--- config.mk ---
export PLATFORM = asap7
export DESIGN_NAME = uart_tx_arbiter
export DESIGN_NICKNAME = d
export VERILOG_FILES = /design/src/rtl/uart_pkg.sv /design/src/rtl/rr_picker.sv /design/src/rtl/uart_tx_arbiter.sv
export SDC_FILE = /design/constraint.sdc
export NUM_CORES = 1
export LEC_CHECK = 0
export BUFFER_PORTS_ARGS = -buffer_cell BUFx2_ASAP7_75t_R
export CORE_MARGIN = 1
export CORE_UTILIZATION = 54
export CORNER = WC
export CTS_CLUSTER_SIZE = 20
export DETAILED_ROUTE_END_ITERATION = 8
export HOLD_SLACK_MARGIN = 8.0
export PLACE_DENSITY = 0.8
export SYNTH_ARGS = -nofsm -noshare
export SYNTH_HDL_FRONTEND = slang
export SYNTH_SLANG_ARGS = --single-unit
--- constraint.sdc ---
# times in ps, capacitances in fF
create_clock -name hwclk -period 1511 [get_ports hwclk]
set_input_delay 151.1 -clock hwclk [delete_from_list [all_inputs] [get_ports hwclk]]
set_output_delay 151.1 -clock hwclk [all_outputs]
set_load 1 [all_outputs]
--- src/rtl/uart_pkg.sv ---
// Shared UART definitions: byte width, clock constants and the
// transmit arbiter FSM state encoding.
package uart_pkg;

  localparam int UART_DATA_W          = 8;
  localparam int HWCLK_HZ             = 12_000_000;
  // 10 ms of CTS-low at HWCLK_HZ
  localparam int DEFAULT_STALL_CYCLES = 120_000;

  typedef enum logic [1:0] {
    IDLE      = 2'd0,
    START     = 2'd1,
    WAIT_DONE = 2'd2
  } arb_state_e;

endpackage

--- src/rtl/rr_picker.sv ---
// Combinational round-robin priority search.
//   req  : request vector
//   last : index of the previous grant; search starts at last+1, wraps mod N
//   gnt  : one-hot grant (all zero when no request)
//   idx  : index of the granted request (equals last when none)
//   any  : at least one request present
module rr_picker #(
  parameter int N    = 4,
  parameter int ID_W = 2
) (
  input  logic [N-1:0]    req,
  input  logic [ID_W-1:0] last,
  output logic [N-1:0]    gnt,
  output logic [ID_W-1:0] idx,
  output logic            any
);

  int unsigned     pos;
  logic [ID_W-1:0] pos_idx;

  always_comb begin
    gnt     = '0;
    idx     = last;
    any     = 1'b0;
    pos     = 0;
    pos_idx = '0;
    for (int unsigned k = 1; k <= N; k++) begin
      pos     = (int'(last) + k) % N;
      pos_idx = ID_W'(pos);
      if (!any && req[pos_idx]) begin
        any          = 1'b1;
        gnt[pos_idx] = 1'b1;
        idx          = pos_idx;
      end
    end
  end

endmodule

--- src/rtl/uart_tx_arbiter.sv ---
// Round-robin arbiter sharing one UART transmitter between NUM_REQ byte
// producers, gated by the synchronized peer CTS line.
//   hwclk, rst            : 12 MHz clock, synchronous active-high reset
//   req_valid/req_data    : per-requester byte offer (requester i in [8i+7:8i])
//   req_last              : last byte of a packet (packet lock only)
//   req_ready             : one-hot, one-cycle accept pulse
//   cts                   : asynchronous peer clear-to-send
//   tx_data/tx_start      : byte and start request to the transmitter
//   tx_busy               : transmitter busy
//   grant_id              : index of the last granted requester
//   stall                 : CTS held low with pending requests for STALL_CYCLES
// Build option UART_ARB_PKT_LOCK_EN: once a requester is granted a byte
// without req_last, only that requester is served until its last byte.
module uart_tx_arbiter
  import uart_pkg::*;
#(
  parameter int NUM_REQ      = 4,
  parameter int STALL_CYCLES = DEFAULT_STALL_CYCLES,
  parameter int ID_W         = 2
) (
  input  logic                           hwclk,
  input  logic                           rst,
  input  logic [NUM_REQ-1:0]             req_valid,
  input  logic [UART_DATA_W*NUM_REQ-1:0] req_data,
  input  logic [NUM_REQ-1:0]             req_last,
  output logic [NUM_REQ-1:0]             req_ready,
  input  logic                           cts,
  output logic [UART_DATA_W-1:0]         tx_data,
  output logic                           tx_start,
  input  logic                           tx_busy,
  output logic [ID_W-1:0]                grant_id,
  output logic                           stall
);

  localparam int              CNT_W     = $clog2(STALL_CYCLES + 1);
  localparam logic [CNT_W-1:0] STALL_MAX = CNT_W'(STALL_CYCLES);
  localparam logic [ID_W-1:0]  LAST_ID   = ID_W'(NUM_REQ - 1);

  arb_state_e               state_q, state_d;
  logic [NUM_REQ-1:0]       req_ready_q, req_ready_d;
  logic [UART_DATA_W-1:0]   tx_data_q, tx_data_d;
  logic                     tx_start_q, tx_start_d;
  logic [ID_W-1:0]          grant_id_q, grant_id_d;
  logic                     stall_q, stall_d;
  logic [CNT_W-1:0]         stall_cnt_q, stall_cnt_d;
  logic                     cts_meta_q, cts_s_q;

  logic [NUM_REQ-1:0]       pick_req, pick_gnt;
  logic [ID_W-1:0]          pick_idx;
  logic                     pick_any;
  logic [UART_DATA_W-1:0]   pick_data;

`ifdef UART_ARB_PKT_LOCK_EN
  logic lock_q, lock_d;

  // While locked, only the last granted requester is visible to the picker.
  assign pick_req = lock_q ? (req_valid & (NUM_REQ'(1) << grant_id_q)) : req_valid;
`else
  logic unused_req_last;

  assign unused_req_last = ^req_last;
  assign pick_req        = req_valid;
`endif

  rr_picker #(
    .N    (NUM_REQ),
    .ID_W (ID_W)
  ) u_rr_picker (
    .req  (pick_req),
    .last (grant_id_q),
    .gnt  (pick_gnt),
    .idx  (pick_idx),
    .any  (pick_any)
  );

  always_comb begin
    pick_data = '0;
    for (int unsigned i = 0; i < NUM_REQ; i++) begin
      if (pick_gnt[i]) begin
        pick_data = req_data[i*UART_DATA_W +: UART_DATA_W];
      end
    end
  end

  always_comb begin
    state_d     = state_q;
    req_ready_d = '0;
    tx_data_d   = tx_data_q;
    tx_start_d  = tx_start_q;
    grant_id_d  = grant_id_q;
`ifdef UART_ARB_PKT_LOCK_EN
    lock_d      = lock_q;
`endif

    unique case (state_q)
      IDLE: begin
        // CTS is only consulted here, so a byte in flight always completes.
        if (pick_any && cts_s_q) begin
          req_ready_d = pick_gnt;
          tx_data_d   = pick_data;
          grant_id_d  = pick_idx;
          tx_start_d  = 1'b1;
          state_d     = START;
`ifdef UART_ARB_PKT_LOCK_EN
          lock_d      = !req_last[pick_idx];
`endif
        end
      end
      START: begin
        // Start is held until the transmitter acknowledges with busy.
        if (tx_busy) begin
          tx_start_d = 1'b0;
          state_d    = WAIT_DONE;
        end
      end
      WAIT_DONE: begin
        if (!tx_busy) begin
          state_d = IDLE;
        end
      end
      default: begin
        tx_start_d = 1'b0;
        state_d    = IDLE;
      end
    endcase

    if (!cts_s_q && (|req_valid)) begin
      stall_cnt_d = (stall_cnt_q == STALL_MAX) ? stall_cnt_q : stall_cnt_q + CNT_W'(1);
    end else begin
      stall_cnt_d = '0;
    end
    stall_d = (stall_cnt_d >= STALL_MAX);
  end

  always_ff @(posedge hwclk) begin
    if (rst) begin
      state_q     <= IDLE;
      req_ready_q <= '0;
      tx_data_q   <= '0;
      tx_start_q  <= 1'b0;
      grant_id_q  <= LAST_ID;
      stall_q     <= 1'b0;
      stall_cnt_q <= '0;
      cts_meta_q  <= 1'b0;
      cts_s_q     <= 1'b0;
`ifdef UART_ARB_PKT_LOCK_EN
      lock_q      <= 1'b0;
`endif
    end else begin
      state_q     <= state_d;
      req_ready_q <= req_ready_d;
      tx_data_q   <= tx_data_d;
      tx_start_q  <= tx_start_d;
      grant_id_q  <= grant_id_d;
      stall_q     <= stall_d;
      stall_cnt_q <= stall_cnt_d;
      cts_meta_q  <= cts;
      cts_s_q     <= cts_meta_q;
`ifdef UART_ARB_PKT_LOCK_EN
      lock_q      <= lock_d;
`endif
    end
  end

  assign req_ready = req_ready_q;
  assign tx_data   = tx_data_q;
  assign tx_start  = tx_start_q;
  assign grant_id  = grant_id_q;
  assign stall     = stall_q;

endmodule

==> flow_results.xml, run 1 <==
<?xml version="1.0" encoding="UTF-8"?>
<metrics>
  <group name="detailed_routing">
    <metric name="detailedRoute.firstIterationViolations" unit="">122</metric>
    <metric name="detail_route.wirelength" unit="um">528</metric>
    <metric name="route.detailed.vias_per_inst" unit="">6.70</metric>
    <metric name="drt_pre_antenna_iters" unit="">4</metric>
    <metric name="num_vias" unit="">2191</metric>
    <metric name="drt_drc_violations_left" unit="">0</metric>
    <metric name="detail_route.wl_per_cell" unit="um">1.61</metric>
    <metric name="drtAntennaViolNets" unit="">0</metric>
  </group>
  <group name="sta">
    <metric name="setup_viol" unit="">0</metric>
    <metric name="timing_worst_slew_pin_value" unit="ps">189</metric>
    <metric name="setup_total_negative_slack" unit="ps">0</metric>
    <metric name="finalCriticalPeriod" unit="ps">570</metric>
    <metric name="maxSlewHeadroom" unit="%">41.0</metric>
    <metric name="max_clock_freq" unit="MHz">1750</metric>
    <metric name="report.final.slew_viol_count" unit="">0</metric>
    <metric name="hold_violations" unit="">0</metric>
    <metric name="post-route-period-util" unit="%">37.7</metric>
    <metric name="rsz0062_at_grt" unit="">no</metric>
    <metric name="clock_skew" unit="ps">7.69</metric>
  </group>
  <group name="clock_tree">
    <metric name="clk_pin_slew" unit="ps">50</metric>
    <metric name="tritoncts_clock_tree" unit="">built</metric>
    <metric name="cts-root-to-sink-buffers" unit="">2</metric>
    <metric name="root_buffer" unit="">BUFx2_ASAP7_75t_R</metric>
    <metric name="post-cts-setup-buffers" unit="">0</metric>
    <metric name="ctsHtreeMaxLevel" unit="">2</metric>
    <metric name="clkSinkCount" unit="">37</metric>
    <metric name="cts_made_buffers" unit="">5</metric>
    <metric name="cts-resized-gates" unit="">0</metric>
    <metric name="worstSkewPairLatency" unit="ps">77</metric>
    <metric name="cts_hold_buf" unit="">0</metric>
  </group>
  <group name="critical_path">
    <metric name="r2r_slack" unit="ps">941</metric>
    <metric name="cp_cell_sequence" unit="">OR4x1, OR4x1, OR4x1, OR4x1, XOR2x2, AND2x4</metric>
    <metric name="kind_of_start_point_of_the_critical_path" unit="">flip-flop</metric>
    <metric name="critical_path_endpoint_category" unit="">flip-flop</metric>
    <metric name="crit_path_max_fanout" unit="">7</metric>
    <metric name="crit_top_cell" unit="">OR4x1_ASAP7_75t_R</metric>
    <metric name="r2r_start" unit="">stall_cnt_q[0]</metric>
    <metric name="crit_path_max_incr_delay" unit="ps">119</metric>
    <metric name="logic_depth_of_the_worst_register_to_register_path" unit="">6</metric>
    <metric name="crit_arrival" unit="ps">626</metric>
    <metric name="timing.setup.critical_path_class" unit="">flip-flop to flip-flop</metric>
    <metric name="regToRegEndpoint" unit="">stall_cnt_q[16]</metric>
    <metric name="worstPathRequired" unit="ps">1567</metric>
    <metric name="cpMaxStageDelayCell" unit="">DFFHQNx1_ASAP7_75t_R</metric>
  </group>
  <group name="floorplan">
    <metric name="num_io_pins" unit="">60</metric>
    <metric name="design.die.area" unit="um^2">86.6</metric>
    <metric name="die_height" unit="um">9.31</metric>
    <metric name="std_cell_rows" unit="">26</metric>
    <metric name="core_footprint" unit="um^2">50.8</metric>
    <metric name="starting_utilization_of_the_core_area" unit="%">56.7</metric>
    <metric name="die-width" unit="um">9.31</metric>
  </group>
  <group name="pwr">
    <metric name="switching_share" unit="%">22.8</metric>
    <metric name="leakage" unit="uW">0.414</metric>
    <metric name="total_switching_power" unit="uW">10.8</metric>
    <metric name="p_per_area" unit="nW/um^2">1380</metric>
    <metric name="tot_pwr" unit="uW">47.1</metric>
    <metric name="p_seq_share" unit="%">51.7</metric>
    <metric name="vdd_drop_max" unit="V">0.000526</metric>
    <metric name="p_int" unit="uW">35.9</metric>
    <metric name="combPwrFrac" unit="%">14.5</metric>
    <metric name="p_clk_share" unit="%">33.8</metric>
  </group>
  <group name="yosys">
    <metric name="synth.net_count" unit="">273</metric>
    <metric name="synth.cell_area" unit="um^2">28.8</metric>
    <metric name="synth_ff_type" unit="">DFFHQNx1_ASAP7_75t_R</metric>
    <metric name="synth-async-reset-ratio" unit="%">0</metric>
    <metric name="synth.distinct_cells" unit="">26</metric>
    <metric name="syn-instance-count" unit="">229</metric>
    <metric name="synth_area_per_cell" unit="um^2">0.126</metric>
    <metric name="netlist_top_cells_area" unit="">DFFHQNx1_ASAP7_75t_R 37%, AO221x1_ASAP7_75t_R 9.1%, OA211x2_ASAP7_75t_R 5.3%</metric>
    <metric name="synth_seq_cells" unit="">37</metric>
    <metric name="yosys.area.top_type" unit="">DFFHQNx1_ASAP7_75t_R</metric>
    <metric name="yosysSeqAreaShare" unit="%">37.4</metric>
    <metric name="synth.top_cell.area_share" unit="%">37.4</metric>
    <metric name="synthesis.yosys.warnings" unit="">1</metric>
  </group>
  <group name="flow_run">
    <metric name="timing.max_cap.violations" unit="">0</metric>
  </group>
  <group name="placement">
    <metric name="dpl.hpwl" unit="um">396</metric>
    <metric name="place_area" unit="um^2">33.1</metric>
    <metric name="gp_routability_congestion" unit="">0.533</metric>
    <metric name="placement.io_buffers" unit="">55</metric>
  </group>
  <group name="global_route">
    <metric name="grt_max_degree" unit="">18</metric>
    <metric name="grt_util_all_layers" unit="%">7.75</metric>
    <metric name="grt_first_pass_wirelength" unit="um">871</metric>
    <metric name="first_global_vias" unit="">1981</metric>
    <metric name="globalRouteOverflowTotal" unit="">0</metric>
  </group>
  <group name="final_layout">
    <metric name="antenna_cells" unit="">0</metric>
    <metric name="drive_gt1_share" unit="%">39.3</metric>
    <metric name="postLayoutCellArea" unit="um^2">34.1</metric>
    <metric name="post-route-util" unit="%">67.0</metric>
    <metric name="layout.nets" unit="">318</metric>
    <metric name="syn_to_final_growth" unit="%">18.2</metric>
  </group>
  <group name="min_path">
    <metric name="hold_class" unit="">flip-flop to flip-flop</metric>
    <metric name="min_delay_path_depth" unit="">1</metric>
    <metric name="holdPathEnd" unit="">cts_s_q</metric>
    <metric name="worst_hold_startpoint" unit="">cts_meta_q</metric>
  </group>
  <group name="run_status">
    <metric name="outcome" unit="">finished, final reports clean</metric>
  </group>
</metrics>
critical path, delay by kind of cell, from the launching register on:
kind | cells | cell delay (ps)
and+or+nand+nor | 5 | 374
xor gates and xnor gates | 1 | 55
DFF | 1 | 119
stage by stage:
stage          setup slack (ps)  std cells  hold slack (ps)
4_1_cts                     942        327             70.8
5_1_grt                     926        327             72.6
3_3_place_gp                952        319             71.3
3_5_place_dp                950        319             71.3
2_1_floorplan               976        229             70.2
6_report                    941        327             70.5
metal layers:
layer  vias to the layer above  track usage, %  share of wire [%]  routed length, um
M1                         905               -                  -                  -
M2                        1121            19.2                 42                221
M3                         131            12.8                 41                217
M4                          34            2.63                 10                 54
M5                           0            3.48                6.4                 34
M6                           0               0                  0                  0
M7                           -               0                  0                  0
registers in the layout, summed over array words and instances, names as in the netlist:
register,flops
stall_cnt_q,17
tx_data,8
req_ready,4
grant_id,2
state_q,2
cts_meta_q,1
cts_s_q,1
stall,1
tx_start,1
layout by cell type, fill, tap and decap left out, drive strengths merged, types with 4 or more instances in the layout:
cell type and count:
OR3 8, NAND2 15, NOR2 8, AND2 13, BUF 63, AO21 8, OA211 13, AND3 17
INV 30, OA21 9, OR4 10, AO221 18, DFFHQN 37, AND4 4
how the worst max path moves through the flow:
stage | startpoint | end | cells after the start
after floorplan | stall_cnt_q[0] | stall_cnt_q[16] | 6
after global placement | stall_cnt_q[0] | stall_cnt_q[16] | 6
after detailed placement | stall_cnt_q[0] | stall_cnt_q[16] | 6
after CTS | stall_cnt_q[0] | stall_cnt_q[16] | 6
after global routing | stall_cnt_q[0] | stall_cnt_q[16] | 6
final | stall_cnt_q[0] | stall_cnt_q[16] | 6
cell families (layout without fill, tap and decap cells):
kind of cell           Yosys count  in the layout  synth area share, %
AO/OA/AOI/OAI                   57             57                 24.2
XOR/XNOR                         6              6                 3.34
buffers and inverters           47             93                 8.85
flip-flops                      37             37                 37.4
AND/OR/NAND/NOR                 82             82                 26.2
cells in the mapped netlist (all sizes together) (2+ instances only):
| master | n |
|---|---|
| DFFHQN | 37 |
| INV | 30 |
| AO221 | 18 |
| AND3 | 17 |
| BUF | 17 |
| NAND2 | 15 |
| AND2 | 13 |
| OA211 | 13 |
| OR4 | 10 |
| OA21 | 9 |
| AO21 | 8 |
| NOR2 | 8 |
| OR3 | 8 |
| AND4 | 4 |
| OAI21 | 3 |
| OR2 | 3 |
| OR5 | 3 |
| XNOR2 | 3 |
| XOR2 | 3 |
| AOI21 | 2 |
power groups by stage:
stage               clock [uW]  sequential, uW  combinational [uW]
floorplan                    0            25.1                5.11
global placement             0            25.3                6.79
detailed placement           0            25.3                6.82
CTS                       16.1            24.3                6.83
global route              16.9            24.4                7.22
finish                    15.9            24.3                6.83
cell type report:
cell class | instances | area [um^2]
inverters | 30 | 1.31
fillers | 285 | 16.7
flip-flops and latches | 37 | 10.8
well taps | 52 | 1.52
repair buffers | 55 | 4.01
multi-input cells | 145 | 15.5
clock buffers | 8 | 0.948
No activity file was read; power rests on OpenSTA's default activity.
==> run 2: changes to the inputs <==
--- a/config.mk
+++ b/config.mk
@@ -7,12 +7,12 @@
 export LEC_CHECK = 0
 export BUFFER_PORTS_ARGS = -buffer_cell BUFx2_ASAP7_75t_R
 export CORE_MARGIN = 1
-export CORE_UTILIZATION = 54
+export CORE_UTILIZATION = 53
 export CORNER = WC
 export CTS_CLUSTER_SIZE = 20
 export DETAILED_ROUTE_END_ITERATION = 8
 export HOLD_SLACK_MARGIN = 8.0
-export PLACE_DENSITY = 0.8
+export PLACE_DENSITY = 0.79
 export SYNTH_ARGS = -nofsm -noshare
 export SYNTH_HDL_FRONTEND = slang
 export SYNTH_SLANG_ARGS = --single-unit
==> constraint.sdc (replaced) <==
# times in ps, capacitances in fF
create_clock -name hwclk -period 540 [get_ports hwclk]
set_input_delay 54 -clock hwclk [delete_from_list [all_inputs] [get_ports hwclk]]
set_output_delay 54 -clock hwclk [all_outputs]
set_load 1 [all_outputs]
==> flow_results.xml, run 2 (synthesis results as in run 1) <==
<?xml version="1.0" encoding="UTF-8"?>
<metrics>
  <group name="run_status">
    <metric name="outcome" unit="">finished, final reports clean</metric>
  </group>
  <group name="clock_tree">
    <metric name="clk_pin_slew" unit="ps">51</metric>
    <metric name="root_buffer" unit="">BUFx2_ASAP7_75t_R</metric>
    <metric name="worstSkewPairLatency" unit="ps">77</metric>
    <metric name="ctsHtreeMaxLevel" unit="">2</metric>
    <metric name="tritoncts_clock_tree" unit="">built</metric>
    <metric name="cts-root-to-sink-buffers" unit="">2</metric>
    <metric name="clkSinkCount" unit="">37</metric>
    <metric name="post-cts-setup-buffers" unit="">0</metric>
    <metric name="cts_made_buffers" unit="">5</metric>
  </group>
  <group name="detailed_routing">
    <metric name="route.detailed.vias_per_inst" unit="">6.75</metric>
    <metric name="drtAntennaViolNets" unit="">0</metric>
    <metric name="detail_route.wl_per_cell" unit="um">1.65</metric>
    <metric name="detailedRoute.firstIterationViolations" unit="">48</metric>
    <metric name="m3_length" unit="um">259</metric>
    <metric name="drt_pre_antenna_iters" unit="">4</metric>
    <metric name="detail_route.wirelength.m2" unit="um">215</metric>
    <metric name="detail_route.wirelength" unit="um">565</metric>
    <metric name="m4RoutedLength" unit="um">49</metric>
    <metric name="num_vias" unit="">2309</metric>
    <metric name="drt_drc_violations_left" unit="">0</metric>
  </group>
  <group name="global_route">
    <metric name="first_global_vias" unit="">2084</metric>
    <metric name="globalRouteOverflowTotal" unit="">0</metric>
    <metric name="grt_first_pass_wirelength" unit="um">898</metric>
    <metric name="grt_util_all_layers" unit="%">7.95</metric>
    <metric name="grt_max_degree" unit="">18</metric>
  </group>
  <group name="floorplan">
    <metric name="die-width" unit="um">9.37</metric>
    <metric name="starting_utilization_of_the_core_area" unit="%">53.8</metric>
    <metric name="num_io_pins" unit="">60</metric>
    <metric name="std_cell_rows" unit="">27</metric>
    <metric name="core_footprint" unit="um^2">53.5</metric>
    <metric name="die_height" unit="um">9.37</metric>
    <metric name="design.die.area" unit="um^2">87.9</metric>
  </group>
  <group name="critical_path">
    <metric name="crit_path_max_fanout" unit="">6</metric>
    <metric name="worstPathRequired" unit="ps">595</metric>
    <metric name="regToRegEndpoint" unit="">stall_cnt_q[15]</metric>
    <metric name="critical_path_endpoint_category" unit="">flip-flop</metric>
    <metric name="timing.setup.critical_path_class" unit="">flip-flop to flip-flop</metric>
    <metric name="kind_of_start_point_of_the_critical_path" unit="">flip-flop</metric>
    <metric name="crit_path_max_incr_delay" unit="ps">106</metric>
    <metric name="crit_arrival" unit="ps">553</metric>
    <metric name="crit_top_cell" unit="">OR4x1_ASAP7_75t_R</metric>
    <metric name="cp_cell_sequence" unit="">OR4x1, OR4x1, OR4x1, BUFx2, OR3x1, NAND2x1, AND3x1</metric>
    <metric name="startpoint" unit="">stall_cnt_q[4]</metric>
    <metric name="r2r_start" unit="">stall_cnt_q[4]</metric>
    <metric name="logic_depth_of_the_worst_register_to_register_path" unit="">7</metric>
    <metric name="cpMaxStageDelayCell" unit="">DFFHQNx1_ASAP7_75t_R</metric>
    <metric name="r2r_slack" unit="ps">42</metric>
  </group>
  <group name="final_layout">
    <metric name="largest_reg_flops" unit="">17</metric>
    <metric name="area.sequential" unit="um^2">10.8</metric>
    <metric name="layout.nets" unit="">332</metric>
    <metric name="layout_common_cells" unit="">75 x BUFx2_ASAP7_75t_R, 37 x DFFHQNx1_ASAP7_75t_R, 30 x INVx1_ASAP7_75t_R</metric>
    <metric name="registers.top_by_ff_count" unit="">stall_cnt_q</metric>
    <metric name="antenna_cells" unit="">0</metric>
    <metric name="multiInputGateArea" unit="um^2">15.5</metric>
    <metric name="postLayoutCellArea" unit="um^2">34.7</metric>
    <metric name="layout_commonest_cell" unit="">BUFx2_ASAP7_75t_R</metric>
    <metric name="syn_to_final_growth" unit="%">20.5</metric>
    <metric name="drive_gt1_share" unit="%">42.0</metric>
    <metric name="fill_cells" unit="">302</metric>
  </group>
  <group name="min_path">
    <metric name="holdPathEnd" unit="">cts_s_q</metric>
    <metric name="hold_class" unit="">input pin to flip-flop</metric>
    <metric name="worst_hold_startpoint" unit="">rst</metric>
    <metric name="min_delay_path_depth" unit="">3</metric>
  </group>
  <group name="placement">
    <metric name="placement.io_buffers" unit="">55</metric>
    <metric name="place_area" unit="um^2">34.0</metric>
    <metric name="dpl.hpwl" unit="um">421</metric>
    <metric name="gp_routability_congestion" unit="">0.522</metric>
  </group>
  <group name="sta">
    <metric name="hold_violations" unit="">0</metric>
    <metric name="setup_viol" unit="">0</metric>
    <metric name="max_clock_freq" unit="MHz">2010</metric>
    <metric name="finalCriticalPeriod" unit="ps">498</metric>
    <metric name="post-route-period-util" unit="%">92.2</metric>
    <metric name="maxSlewHeadroom" unit="%">43.9</metric>
    <metric name="rsz0062_at_grt" unit="">no</metric>
    <metric name="clock_skew" unit="ps">7.53</metric>
    <metric name="timing_worst_slew_pin_value" unit="ps">180</metric>
    <metric name="setup_total_negative_slack" unit="ps">0</metric>
    <metric name="report.final.slew_viol_count" unit="">0</metric>
  </group>
  <group name="pwr">
    <metric name="p_per_area" unit="nW/um^2">3410</metric>
    <metric name="vdd_drop_max" unit="V">0.000856</metric>
    <metric name="leakage" unit="uW">0.424</metric>
  </group>
  <group name="flow_run">
    <metric name="timing.max_cap.violations" unit="">0</metric>
  </group>
</metrics>
-- run 2: report_power, final --
group          internal [uW]  total (uW)  switching [uW]
sequential              65.8        67.6            1.65
clock                   11.4        31.2            19.7
combinational           10.6        19.8            8.90
total                   87.8         119            30.3
-- run 2: layout make-up --
class                   instances  area share [%]
multi-input cells             145            44.6
flip-flops and latches         37            31.1
repair buffers                 69            14.5
well taps                      54            4.53
inverters                      30            3.78
clock buffers                   7            1.59
-- run 2: metal layers --
| metal | part of all wire (%) | GRT usage (%) | up-vias |
|---|---|---|---|
| M7 | 0 | 0 | - |
| M6 | 0 | 0 | 0 |
| M5 | 6.9 | 4.32 | 0 |
| M4 | 8.7 | 2.35 | 45 |
| M3 | 46 | 14.9 | 125 |
| M2 | 38 | 17.4 | 1207 |
| M1 | - | - | 932 |
-- run 2: per-stage QoR --
stage	setup WS, ps	utilization (%)	cells	hold WS [ps]	total power, uW
2_1_floorplan	4.56	-	229	46.8	83.8
3_3_place_gp	52.6	63.5	332	70.9	89.6
3_5_place_dp	51.5	63.5	332	72.3	89.8
4_1_cts	43.1	64.9	342	9.38	119
5_1_grt	29.3	64.9	342	8.11	122
6_report	42.2	64.9	342	10.2	119
-- run 2: worst max-delay path by stage --
| stage | end | cells after the start |
|---|---|---|
| 2_1_floorplan | stall_cnt_q[16] | 6 |
| 3_3_place_gp | stall_cnt_q[15] | 7 |
| 3_5_place_dp | stall_cnt_q[15] | 7 |
| 4_1_cts | stall_cnt_q[15] | 7 |
| 5_1_grt | stall_cnt_q[15] | 7 |
| 6_report | stall_cnt_q[15] | 7 |
-- run 2: critical path, delay by kind of cell (launching register included) --
kind	cells	cell delay (ps)
and+or+nand+nor	6	325
DFF	1	106
buffers and inverters	1	44
-- run 2: what timing repair did --
action                    CTS  global route
hold endpoints to repair    3             0
hold buffers                3             0
resized for setup           0             0
==> run 3: changes to the inputs <==
--- a/config.mk
+++ b/config.mk
@@ -9,10 +9,13 @@
 export CORE_MARGIN = 1
 export CORE_UTILIZATION = 53
 export CORNER = WC
+export CTS_BUF_LIST = BUFx16f_ASAP7_75t_R
+export CTS_CLUSTER_DIAMETER = 8
 export CTS_CLUSTER_SIZE = 20
 export DETAILED_ROUTE_END_ITERATION = 8
 export HOLD_SLACK_MARGIN = 8.0
 export PLACE_DENSITY = 0.79
+export SKIP_CTS_REPAIR_TIMING = 1
 export SYNTH_ARGS = -nofsm -noshare
 export SYNTH_HDL_FRONTEND = slang
 export SYNTH_SLANG_ARGS = --single-unit
==> flow_results.xml, run 3 (synthesis results as in run 1) <==
<?xml version="1.0" encoding="UTF-8"?>
<metrics>
  <group name="flow_run">
    <metric name="timing.max_cap.violations" unit="">0</metric>
  </group>
  <group name="detailed_routing">
    <metric name="detail_route.wl_per_cell" unit="um">1.64</metric>
    <metric name="drt_drc_violations_left" unit="">0</metric>
    <metric name="route.detailed.vias_per_inst" unit="">6.79</metric>
    <metric name="detailedRoute.firstIterationViolations" unit="">37</metric>
    <metric name="drt_pre_antenna_iters" unit="">4</metric>
    <metric name="drtAntennaViolNets" unit="">0</metric>
    <metric name="detail_route.wirelength" unit="um">557</metric>
    <metric name="num_vias" unit="">2301</metric>
  </group>
  <group name="floorplan">
    <metric name="core_footprint" unit="um^2">53.5</metric>
    <metric name="num_io_pins" unit="">60</metric>
    <metric name="die_height" unit="um">9.37</metric>
    <metric name="design.die.area" unit="um^2">87.9</metric>
    <metric name="die-width" unit="um">9.37</metric>
    <metric name="std_cell_rows" unit="">27</metric>
    <metric name="starting_utilization_of_the_core_area" unit="%">53.8</metric>
  </group>
  <group name="global_route">
    <metric name="first_global_vias" unit="">2089</metric>
    <metric name="grt_max_degree" unit="">18</metric>
    <metric name="grt_first_pass_wirelength" unit="um">883</metric>
    <metric name="grt_util_all_layers" unit="%">7.78</metric>
    <metric name="globalRouteOverflowTotal" unit="">0</metric>
  </group>
  <group name="pwr">
    <metric name="vdd_drop_max" unit="V">0.00177</metric>
    <metric name="leakage" unit="uW">0.450</metric>
    <metric name="p_per_area" unit="nW/um^2">4590</metric>
  </group>
  <group name="critical_path">
    <metric name="timing.setup.critical_path_class" unit="">flip-flop to flip-flop</metric>
    <metric name="worstPathRequired" unit="ps">573</metric>
    <metric name="crit_path_max_fanout" unit="">6</metric>
    <metric name="kind_of_start_point_of_the_critical_path" unit="">flip-flop</metric>
    <metric name="critical_path_endpoint_category" unit="">flip-flop</metric>
    <metric name="crit_arrival" unit="ps">517</metric>
  </group>
  <group name="placement">
    <metric name="preCtsSetupSlack" unit="ps">51.5</metric>
    <metric name="gp_routability_congestion" unit="">0.522</metric>
    <metric name="dpl.hpwl" unit="um">421</metric>
    <metric name="placement.io_buffers" unit="">55</metric>
    <metric name="placed_cells" unit="">332</metric>
    <metric name="place_area" unit="um^2">34.0</metric>
  </group>
  <group name="final_layout">
    <metric name="drive_gt1_share" unit="%">41.1</metric>
    <metric name="layout_common_cells" unit="">66 x BUFx2_ASAP7_75t_R, 37 x DFFHQNx1_ASAP7_75t_R, 31 x INVx1_ASAP7_75t_R</metric>
    <metric name="post-route-util" unit="%">66.6</metric>
    <metric name="post_layout_nonfiller_instances" unit="">339</metric>
    <metric name="syn_to_final_growth" unit="%">23.8</metric>
    <metric name="layout_commonest_cell" unit="">BUFx2_ASAP7_75t_R</metric>
    <metric name="largest_reg_flops" unit="">17</metric>
    <metric name="antenna_cells" unit="">0</metric>
    <metric name="registers.top_by_ff_count" unit="">stall_cnt_q</metric>
    <metric name="layout.nets" unit="">329</metric>
    <metric name="postLayoutCellArea" unit="um^2">35.7</metric>
  </group>
  <group name="clock_tree">
    <metric name="cts_made_buffers" unit="">5</metric>
    <metric name="ctsHtreeMaxLevel" unit="">2</metric>
    <metric name="worstSkewPairLatency" unit="ps">54</metric>
    <metric name="cts-root-to-sink-buffers" unit="">2</metric>
    <metric name="clkSinkCount" unit="">37</metric>
    <metric name="root_buffer" unit="">BUFx16f_ASAP7_75t_R</metric>
    <metric name="clk_pin_slew" unit="ps">14</metric>
    <metric name="tritoncts_clock_tree" unit="">built</metric>
  </group>
  <group name="sta">
    <metric name="report.final.slew_viol_count" unit="">0</metric>
    <metric name="post-route-period-util" unit="%">89.6</metric>
    <metric name="rsz0062_at_grt" unit="">no</metric>
    <metric name="timing_worst_slew_pin_value" unit="ps">179</metric>
    <metric name="setup_viol" unit="">0</metric>
    <metric name="layout_setup_ws" unit="ps">56.1</metric>
    <metric name="maxSlewHeadroom" unit="%">44.1</metric>
    <metric name="clock_skew" unit="ps">2.95</metric>
    <metric name="finalCriticalPeriod" unit="ps">484</metric>
    <metric name="setup_total_negative_slack" unit="ps">0</metric>
    <metric name="hold_violations" unit="">0</metric>
    <metric name="max_clock_freq" unit="MHz">2070</metric>
  </group>
  <group name="run_status">
    <metric name="outcome" unit="">finished, final reports clean</metric>
  </group>
  <group name="min_path">
    <metric name="hold_class" unit="">input pin to flip-flop</metric>
  </group>
</metrics>
## run 3: power breakdown
group | leakage (uW) | internal [uW] | switching, uW
clock | 0.0364 | 50.5 | 24.7
sequential | 0.0970 | 67.1 | 1.64
combinational | 0.317 | 10.4 | 8.82
total | 0.450 | 128 | 35.2
## run 3: metal layers
metal	GRT usage [%]	wire length (um)	vias to the layer above
M1	-	-	926
M2	17.1	208	1189
M3	14.6	257	143
M4	2.67	55	43
M5	3.78	35	0
M6	0	0	0
M7	0	0	-
## run 3: metrics by stage
stage / hold slack (ps) / power [uW]
after floorplan: 46.8 / 83.8
final: 21.1 / 164
after global routing: 22.1 / 167
after CTS: 21.3 / 164
after global placement: 70.9 / 89.6
after detailed placement: 72.3 / 89.8
## run 3: cell type report
type	instances	area, um^2
clock inverter	2	0.102
inverter	30	1.31
multi-input combinational	145	15.5
fill	294	17.9
sequential	37	10.8
tap	54	1.57
clock buffer	5	1.60
timing repair buffer	66	4.81
## run 3: worst max-delay path: stages (launching register included)
cell and delay (ps):
DFFHQNx1_ASAP7_75t_R 93, OR4x1_ASAP7_75t_R 79, OR4x1_ASAP7_75t_R 70, OR4x1_ASAP7_75t_R 65, BUFx2_ASAP7_75t_R 44, OR3x1_ASAP7_75t_R 54, NAND2x1_ASAP7_75t_R 19, AND3x1_ASAP7_75t_R 38
## run 3: final timing paths
path | endpoint | slack [ps] | startpoint | depth (start not counted)
max reg2reg | stall_cnt_q[15] | 56 | stall_cnt_q[4] | 7
max | stall_cnt_q[15] | 56 | stall_cnt_q[4] | 7
min | cts_s_q | 21 | rst | 2
min reg2reg | cts_s_q | 72 | cts_meta_q | 1
